## config.mk

```make
export PLATFORM = ihp-sg13g2
export DESIGN_NAME = vga_sprite_renderer
export DESIGN_NICKNAME = d
export VERILOG_FILES = /design/src/rtl/vga_sprite_renderer.sv
export SDC_FILE = /design/constraint.sdc
export NUM_CORES = 1
export LEC_CHECK = 0
export ABC_CLOCK_PERIOD_IN_PS = 2250
export BUFFER_PORTS_ARGS = -buffer_cell sg13g2_buf_2
export CAP_MARGIN = 20
export CORE_MARGIN = 24
export CORE_UTILIZATION = 50
export DETAILED_ROUTE_END_ITERATION = 7
export PLACE_DENSITY = 0.67
export SKIP_LAST_GASP = 1
export SYNTH_ARGS = -nofsm -noshare
export SYNTH_HDL_FRONTEND = slang
export SYNTH_SLANG_ARGS = --single-unit
```

## constraint.sdc

```tcl
create_clock -name Clock -period 2.25 [get_ports Clock]
set_input_delay 0.225 -clock Clock [delete_from_list [all_inputs] [get_ports Clock]]
set_output_delay 0.225 -clock Clock [all_outputs]
set_load 0.05 [all_outputs]
```

## src/rtl/vga_sprite_renderer.sv

```systemverilog
// vga_sprite_renderer
//   Pixel-colour stage that sits directly after the VGA timing controller.
//   It paints a checkerboard background and a square sprite that moves once per
//   frame and bounces off the screen edges. All colour outputs and all re-timed
//   sync/blank strobes have a fixed latency of 2 clocks.
//
// Ports
//   Clock       in   pixel clock
//   Reset_n     in   synchronous active-low reset
//   Run         in   1 = sprite steps on frame ticks, 0 = sprite frozen
//   blank_n     in   1 = active pixel
//   sync_n      in   composite sync from timing stage
//   hSync_n     in   horizontal sync from timing stage
//   vSync_n     in   vertical sync from timing stage (falling edge = frame tick)
//   nextX       in   pixel column (11 bits)
//   nextY       in   pixel row (10 bits)
//   Red/Green/Blue out  pixel colour, 8 bits per channel
//   blank_n_o, sync_n_o, hSync_n_o, vSync_n_o  out  input strobes delayed 2 clocks
//   FrameCount  out  frame ticks since reset, wraps at 16 bits
module vga_sprite_renderer #(
  parameter int          H_ACTIVE    = 800,
  parameter int          V_ACTIVE    = 600,
  parameter int          SPRITE_SIZE = 32,
  parameter int          STEP        = 2,
  parameter logic [23:0] SPRITE_RGB  = 24'hFF4000,
  parameter int          TILE_LOG2   = 6
) (
  input  logic        Clock,
  input  logic        Reset_n,
  input  logic        Run,
  input  logic        blank_n,
  input  logic        sync_n,
  input  logic        hSync_n,
  input  logic        vSync_n,
  input  logic [10:0] nextX,
  input  logic [9:0]  nextY,
  output logic [7:0]  Red,
  output logic [7:0]  Green,
  output logic [7:0]  Blue,
  output logic        blank_n_o,
  output logic        sync_n_o,
  output logic        hSync_n_o,
  output logic        vSync_n_o,
  output logic [15:0] FrameCount
);

  localparam logic [11:0] L_H    = 12'(H_ACTIVE);
  localparam logic [11:0] L_V    = 12'(V_ACTIVE);
  localparam logic [11:0] L_SIZE = 12'(SPRITE_SIZE);
  localparam logic [11:0] L_STEP = 12'(STEP);

  // Sprite top-left corner; kept 12 bits wide so every compare and step
  // is done in 12-bit unsigned arithmetic without any wrap.
  logic [11:0] r_sx;
  logic [11:0] r_sy;
  logic        r_dirXPos;
  logic        r_dirYPos;
  logic        r_vSyncPrev;

  // Stage-1 registers
  logic r_s1Blank;
  logic r_s1Sync;
  logic r_s1HSync;
  logic r_s1VSync;
  logic r_s1InSprite;
  logic r_s1Tile;

  logic [11:0] w_x;
  logic [11:0] w_y;
  logic        w_inSprite;
  logic        w_tile;
  logic        w_tick;
  logic [11:0] w_sxNext;
  logic [11:0] w_syNext;
  logic        w_dirXNext;
  logic        w_dirYNext;

  assign w_x = {1'b0, nextX};
  assign w_y = {2'b0, nextY};

  assign w_inSprite = (w_x >= r_sx) && (w_x <= r_sx + L_SIZE - 12'd1) &&
                      (w_y >= r_sy) && (w_y <= r_sy + L_SIZE - 12'd1);
  assign w_tile     = nextX[TILE_LOG2] ^ nextY[TILE_LOG2];

  // Frame tick is the one-cycle falling edge of vSync_n.
  assign w_tick = r_vSyncPrev & ~vSync_n;

  // Candidate sprite position after one step; a direction flips when the
  // sprite would cross an edge, and the sprite is clamped to that edge.
  always_comb begin
    w_sxNext   = r_sx;
    w_syNext   = r_sy;
    w_dirXNext = r_dirXPos;
    w_dirYNext = r_dirYPos;

    if (r_dirXPos) begin
      if (r_sx + L_STEP + L_SIZE > L_H) begin
        w_sxNext   = L_H - L_SIZE;
        w_dirXNext = 1'b0;
      end else begin
        w_sxNext = r_sx + L_STEP;
      end
    end else begin
      if (r_sx < L_STEP) begin
        w_sxNext   = 12'd0;
        w_dirXNext = 1'b1;
      end else begin
        w_sxNext = r_sx - L_STEP;
      end
    end

    if (r_dirYPos) begin
      if (r_sy + L_STEP + L_SIZE > L_V) begin
        w_syNext   = L_V - L_SIZE;
        w_dirYNext = 1'b0;
      end else begin
        w_syNext = r_sy + L_STEP;
      end
    end else begin
      if (r_sy < L_STEP) begin
        w_syNext   = 12'd0;
        w_dirYNext = 1'b1;
      end else begin
        w_syNext = r_sy - L_STEP;
      end
    end
  end

  // Frame counter and sprite motion; position only moves on a tick so a
  // visible frame is always drawn with a single sprite position.
  always_ff @(posedge Clock) begin
    if (!Reset_n) begin
      r_vSyncPrev <= 1'b0;
      FrameCount  <= 16'd0;
      r_sx        <= 12'd0;
      r_sy        <= 12'd0;
      r_dirXPos   <= 1'b1;
      r_dirYPos   <= 1'b1;
    end else begin
      r_vSyncPrev <= vSync_n;
      if (w_tick) begin
        FrameCount <= FrameCount + 16'd1;
        if (Run) begin
          r_sx      <= w_sxNext;
          r_sy      <= w_syNext;
          r_dirXPos <= w_dirXNext;
          r_dirYPos <= w_dirYNext;
        end
      end
    end
  end

  // Stage 1: capture strobes and per-pixel flags.
  always_ff @(posedge Clock) begin
    if (!Reset_n) begin
      r_s1Blank    <= 1'b0;
      r_s1Sync     <= 1'b1;
      r_s1HSync    <= 1'b1;
      r_s1VSync    <= 1'b1;
      r_s1InSprite <= 1'b0;
      r_s1Tile     <= 1'b0;
    end else begin
      r_s1Blank    <= blank_n;
      r_s1Sync     <= sync_n;
      r_s1HSync    <= hSync_n;
      r_s1VSync    <= vSync_n;
      r_s1InSprite <= w_inSprite;
      r_s1Tile     <= w_tile;
    end
  end

  // Stage 2: pick the colour and register every output.
  always_ff @(posedge Clock) begin
    if (!Reset_n) begin
      Red       <= 8'd0;
      Green     <= 8'd0;
      Blue      <= 8'd0;
      blank_n_o <= 1'b0;
      sync_n_o  <= 1'b1;
      hSync_n_o <= 1'b1;
      vSync_n_o <= 1'b1;
    end else begin
      blank_n_o <= r_s1Blank;
      sync_n_o  <= r_s1Sync;
      hSync_n_o <= r_s1HSync;
      vSync_n_o <= r_s1VSync;
      if (!r_s1Blank) begin
        {Red, Green, Blue} <= 24'd0;
      end else if (r_s1InSprite) begin
        {Red, Green, Blue} <= SPRITE_RGB;
      end else if (r_s1Tile) begin
        {Red, Green, Blue} <= 24'h606060;
      end else begin
        {Red, Green, Blue} <= 24'h202020;
      end
    end
  end

endmodule

```

==> results.cfg, run 1 <==
[run_status]
outcome = complete, no violations

[timing]
rsz0062_at_grt = no
worst_slack_ps = 462
hold_viol_final = 0
finalSetupTns_ps = 0
timing.hold.ws_ps = 136
setup_viol = 0
tightest_slew_ps = 385
drv_fanout = 0
slew_headroom_pct = 84.6
period_minus_slack_ps = 1790
min_period_over_period_pct = 79.5
finalMaxSlewViolations = 0
clock.fmax_mhz = 559
fin_skew_ps = 5.30

[routing]
ant_nets = 0
routed_wl_um = 17000
drc = 0
num_vias = 4449
viasPerCell = 6.15
drt_iter0_drc = 339
wl_per_cell_um = 23.5
firstDrtPassIters = 6

[floorplanning]
dieArea_um2 = 31200
start_util_pct = 51.7
die_height_um = 177
n_tap_cell = 0
rows = 33
core-area_um2 = 16000
ios = 72
die_x_um = 177

[finish]
antenna_cells = 0
fillers = 924
syn2layout_area_growth_pct = 9.26
fin_area_um2 = 9040
layout-drive-gt1-share_pct = 10.9
layout.nets = 754

[clocking]
postCtsSetupBuffers = 0
clockRootBuffer = buf_4
cts_hold_buf = 0
path_clk_slew_ps = 50
clockBufferDepth = 2
clk-insertion-delay-late_ps = 240
h-tree-depth = 3
cts_resized = 0
cts_sinks = 56
cts_buffers = 9
cts_tree = built

[worst_setup_path]
critPathArrivalTime_ps = 1910
cpPeakStageDelay_ps = 320
worstReg2RegStart = r_sx[3]
worstPathRequired_ps = 2370
cp-end-kind = flip-flop
path_class = reg2reg
crit_path_start_kind = flip-flop
path_cells = buf_1 -> nand4_1 -> nor3_2 -> nand4_1 -> xnor2_1 -> o21ai_1 -> o21ai_1 -> a21oi_1
reg2regPathDepth = 8
path_max_fanout = 8
cp-startpoint = r_sx[3]
reg2reg_setup_slack_ps = 460
r2r_end = r_sx[10]
crit_buf_inv = 1
crit_slowest_cell = nand4_1
cp_top_family = simple AND/OR/NAND/NOR gates

[grt]
grt_pass1_vias = 4397
grt_pass1_wl_um = 26900
gr-total-overflow = 0
grt_max_degree = 9
grt_antenna_before_repair = 0
track_usage_pct = 7.31

[power_and_ir_drop]
power.total_mw = 2.00
ir_worst_vdd_mv = 3.59
p_leak_nw = 468
power.density_nw_per_um2 = 221

[synthesis]
ys_warn_count = 1
ys_ff_latch = 56
synth_cells = 624
synth_area_per_cell_um2 = 13.3
synth_seq_area_share_pct = 33.2
synth_area_um2 = 8270
synth.distinct_cells = 38
synth_ff_type = dfrbpq_1

[placement]
hpwlAfterDp_um = 13700
dpl_cell_area_um2 = 8910
gp_congestion = 0.503
numPortBuffers = 58
pre_cts_ws_ps = 493

[worst_hold_path]
hp-start = blank_n
min_path_type = in2reg
hold_depth = 2
worstHoldEndpoint = r_s1Blank

[flow_run]
cap_violations = 0
==> synthesized netlist by cell type, types with 2 or more instances <==
master / instances / area (um^2)
nand2_1: 52 / 377
a21oi_1: 44 / 399
nor2_1: 62 / 450
nor4_2: 4 / 87.1
xor2_1: 11 / 160
xnor2_1: 20 / 290
nor2b_1: 17 / 154
or3_1: 3 / 38.1
buf_1: 49 / 356
buf_8: 3 / 70.8
nor4_1: 7 / 76.2
a21o_1: 8 / 102
mux2_1: 13 / 236
or4_1: 4 / 58.1
nand3b_1: 3 / 38.1
nor3_1: 19 / 172
inv_1: 33 / 180
nand2b_1: 21 / 191
o21ai_1: 62 / 562
and3_1: 6 / 76.2
buf_4: 9 / 131
dfrbpq_1: 56 / 2740
and2_1: 24 / 218
a22oi_1: 14 / 152
nand3_1: 15 / 136
a221oi_1: 24 / 348
or2_1: 9 / 81.6
nor3_2: 2 / 32.7
nand4_1: 9 / 98.0
buf_2: 9 / 81.6
and4_1: 3 / 43.5
a21oi_2: 2 / 29.0
nor2_2: 2 / 21.8
==> kinds of logic (layout without fill, tap and decap cells) <==
logic type / Yosys count / count (layout) / share of synthesized area, %
buffers and inverters: 103 / 137 / 9.90
AOI/OAI and AO/OA: 155 / 155 / 19.4
and+or+nand+nor: 263 / 263 / 28.6
muxes: 14 / 14 / 3.31
other: 2 / 68 / 0.176
xor gates and xnor gates: 31 / 31 / 5.44
DFF: 56 / 56 / 33.2
==> registers in the layout, indices dropped and copies added (netlist names), 2 cells and up <==
register / count
r_sy: 11
r_sx: 11
Blue: 2
FrameCount: 16
Red: 3
==> how the worst max path moves through the flow <==
stage / end / slack (ps) / depth (start not counted)
final: r_sx[10] / 460 / 8
after global routing: r_sx[11] / 290 / 8
after CTS: r_sx[10] / 460 / 8
after detailed placement: r_sx[10] / 490 / 8
after global placement: r_sy[2] / 550 / 8
after floorplan: FrameCount[15] / 740 / 7
==> per-stage QoR <==
| stage | cells | utilization (%) |
|---|---|---|
| finish | 724 | 56.5 |
| floorplan | 690 | - |
| CTS | 724 | 56.5 |
| global placement | 715 | 55.7 |
| global route | 724 | 56.5 |
| detailed placement | 715 | 55.7 |
==> cell type report <==
class,instances,area (um^2),area share (%)
Multi-Input combinational cell,463,4690,51.9
Sequential cell,56,2740,30.4
Tie cell,68,494,5.46
Clock buffer,9,131,1.45
Timing Repair Buffer,95,795,8.80
Inverter,33,180,1.99
==> where the power goes <==
part	switching, mW	internal, mW	total [mW]
Clock	0.210	0.148	0.358
Combinational	0.182	0.0940	0.276
Sequential	0.0120	1.35	1.36
Total	0.404	1.59	2.00
==> cells in the final DEF, fill, tap and decap left out, types with 19 or more instances in the layout <==
cell      count
buf_1        37
a21oi_1      44
o21ai_1      62
a221oi_1     24
nor2_1       62
tiehi        56
and2_1       24
nand2_1      52
dfrbpq_1     56
inv_1        33
xnor2_1      20
nand2b_1     21
buf_2        58
nor3_1       19
==> per-layer routing <==
| metal | wire [um] | track usage, % | vias up |
|---|---|---|---|
| Metal1 | - | - | 2307 |
| Metal2 | 9660 | 19.4 | 2038 |
| Metal3 | 6830 | 10.8 | 104 |
| Metal4 | 489 | 0 | 0 |
| Metal5 | 0 | 0 | - |
Note: power is estimated with default switching activity, not from simulation.
==> inputs of run 2 (changes only) <==
--- a/config.mk
+++ b/config.mk
@@ -5,13 +5,13 @@
 export SDC_FILE = /design/constraint.sdc
 export NUM_CORES = 1
 export LEC_CHECK = 0
-export ABC_CLOCK_PERIOD_IN_PS = 2250
+export ABC_CLOCK_PERIOD_IN_PS = 1430
 export BUFFER_PORTS_ARGS = -buffer_cell sg13g2_buf_2
 export CAP_MARGIN = 20
 export CORE_MARGIN = 24
 export CORE_UTILIZATION = 50
 export DETAILED_ROUTE_END_ITERATION = 7
-export PLACE_DENSITY = 0.67
+export PLACE_DENSITY = 0.7
 export SKIP_LAST_GASP = 1
 export SYNTH_ARGS = -nofsm -noshare
 export SYNTH_HDL_FRONTEND = slang
==> constraint.sdc (replaced) <==
create_clock -name Clock -period 1.43 [get_ports Clock]
set_input_delay 0.143 -clock Clock [delete_from_list [all_inputs] [get_ports Clock]]
set_output_delay 0.143 -clock Clock [all_outputs]
set_load 0.05 [all_outputs]
==> results.cfg, run 2 (synthesis results as in run 1) <==
[run_status]
outcome = finished, violations left
violations = negative setup slack

[floorplanning]
start_util_pct = 51.7
die_x_um = 177
core-area_um2 = 16000
ios = 72
rows = 33
die_height_um = 177
dieArea_um2 = 31200
n_tap_cell = 0

[placement]
gp_congestion = 0.526
numPortBuffers = 58
pre_cts_ws_ps = -16.3
hpwlAfterDp_um = 14600

[routing]
drt_iter0_drc = 295
routed_wl_um = 18300
wl_per_cell_um = 22.7
viasPerCell = 5.86
ant_nets = 0
drc = 0
firstDrtPassIters = 4
num_vias = 4724

[clocking]
h-tree-depth = 3
cts_tree = built
clockRootBuffer = buf_4
clockBufferDepth = 2
clk-insertion-delay-late_ps = 250
cts_buffers = 9
cts_sinks = 56
cts_hold_buf = 0
path_clk_slew_ps = 70

[power_and_ir_drop]
power.total_mw = 3.30
p_leak_nw = 422
ir_worst_vdd_mv = 5.69
power.density_nw_per_um2 = 337

[timing]
setup_viol = 1
slew_headroom_pct = 89.3
drv_fanout = 0
tightest_slew_ps = 268
period_minus_slack_ps = 1430
rsz0062_at_grt = yes
hold_viol_final = 0
clock.fmax_mhz = 698
worst_slack_ps = -3.57
finalMaxSlewViolations = 0
fin_skew_ps = 15.5
min_period_over_period_pct = 100

[worst_hold_path]
min_path_type = in2reg

[worst_setup_path]
path_cells = buf_4 -> nand2b_1 -> a21oi_1 -> o21ai_1 -> a221oi_1 -> a221oi_1 -> and4_1 -> and4_1
worstPathRequired_ps = 1560
path_class = reg2reg
cp-startpoint = r_sy[1]
r2r_end = r_s1InSprite
crit_slowest_cell = dfrbpq_2
critPathArrivalTime_ps = 1570
cp-endpoint = r_s1InSprite
worstReg2RegStart = r_sy[1]
crit_path_start_kind = flip-flop
cp-end-kind = flip-flop
reg2reg_setup_slack_ps = -4
reg2regPathDepth = 8
path_max_fanout = 7
cpPeakStageDelay_ps = 220

[grt]
grt_antenna_before_repair = 0
track_usage_pct = 7.89
gr-total-overflow = 0
grt_max_degree = 9
grt_pass1_vias = 4666
grt_pass1_wl_um = 29000

[finish]
largest_reg_flops = 16
layout.nets = 830
layout-drive-gt1-share_pct = 16.1
top_register = FrameCount
final_cell_mix = buf_1 (98), buf_2 (75), nor2_1 (62), o21ai_1 (62), tiehi (56)
final_common_cell = buf_1
antenna_cells = 0
syn2layout_area_growth_pct = 18.5
largestRegisters = FrameCount x16, r_sx x11, r_sy x11

[flow_run]
cap_violations = 0
run 2: changes by cell type in the layout (fill, tap and decap cells not counted), sizes merged:
cell | before | now
buf | 104 | 186
run 2: final cells by class:
| cell class | count | area [um^2] |
|---|---|---|
| clock buffers | 15 | 174 |
| fillers | 909 | 6180 |
| inverters | 33 | 183 |
| multi-input cells | 463 | 4780 |
| flip-flops and latches | 56 | 2770 |
| tie cells | 68 | 494 |
| repair buffers | 171 | 1410 |
run 2: worst min-delay path by stage:
stage                    from  slack, ps  cells after the start          end
floorplan             vSync_n        230                      1  r_vSyncPrev
global placement     r_s1Sync        250                      1     sync_n_o
detailed placement  r_s1VSync        260                      1    vSync_n_o
CTS                   blank_n         40                      2    r_s1Blank
global route          blank_n         20                      2    r_s1Blank
finish                blank_n         60                      2    r_s1Blank
run 2: routing by layer:
metal	vias to the layer above	global-route usage (%)	routed length [um]
Metal5	-	0	0
Metal4	0	0	516
Metal3	137	12.7	8340
Metal2	2116	19.6	9410
Metal1	2471	-	-
run 2: what timing repair did:
item / CTS / global route
setup buffers: 0 / 21
resized for setup: 3 / 34
pin swaps: 4 / 29
endpoints found under the setup margin: 4 / 24
run 2: power breakdown:
group | switching [mW] | internal, mW | total, mW
registers | 0.0199 | 2.13 | 2.15
clock network | 0.379 | 0.280 | 0.660
logic | 0.311 | 0.185 | 0.496
run 2: worst max-delay path: cells and delay by family, from the launching register on:
kind / cells / cell delay [ps]
AO/OA/AOI/OAI: 4 / 620
AND/OR/NAND/NOR: 3 / 370
flip-flops: 1 / 220
buffers and inverters: 1 / 100
run 2: stage by stage:
stage | cells | area [um^2] | util, % | setup TNS (ps) | hold WS (ps)
floorplan | 690 | 8750 | - | 0 | 230
global placement | 771 | 9350 | 58.5 | 0 | 255
detailed placement | 771 | 9350 | 58.5 | -26.0 | 260
CTS | 786 | 9530 | 59.6 | 0 | 41.3
global route | 806 | 9800 | 61.3 | -331 | 19.2
finish | 806 | 9800 | 61.3 | -3.57 | 56.6
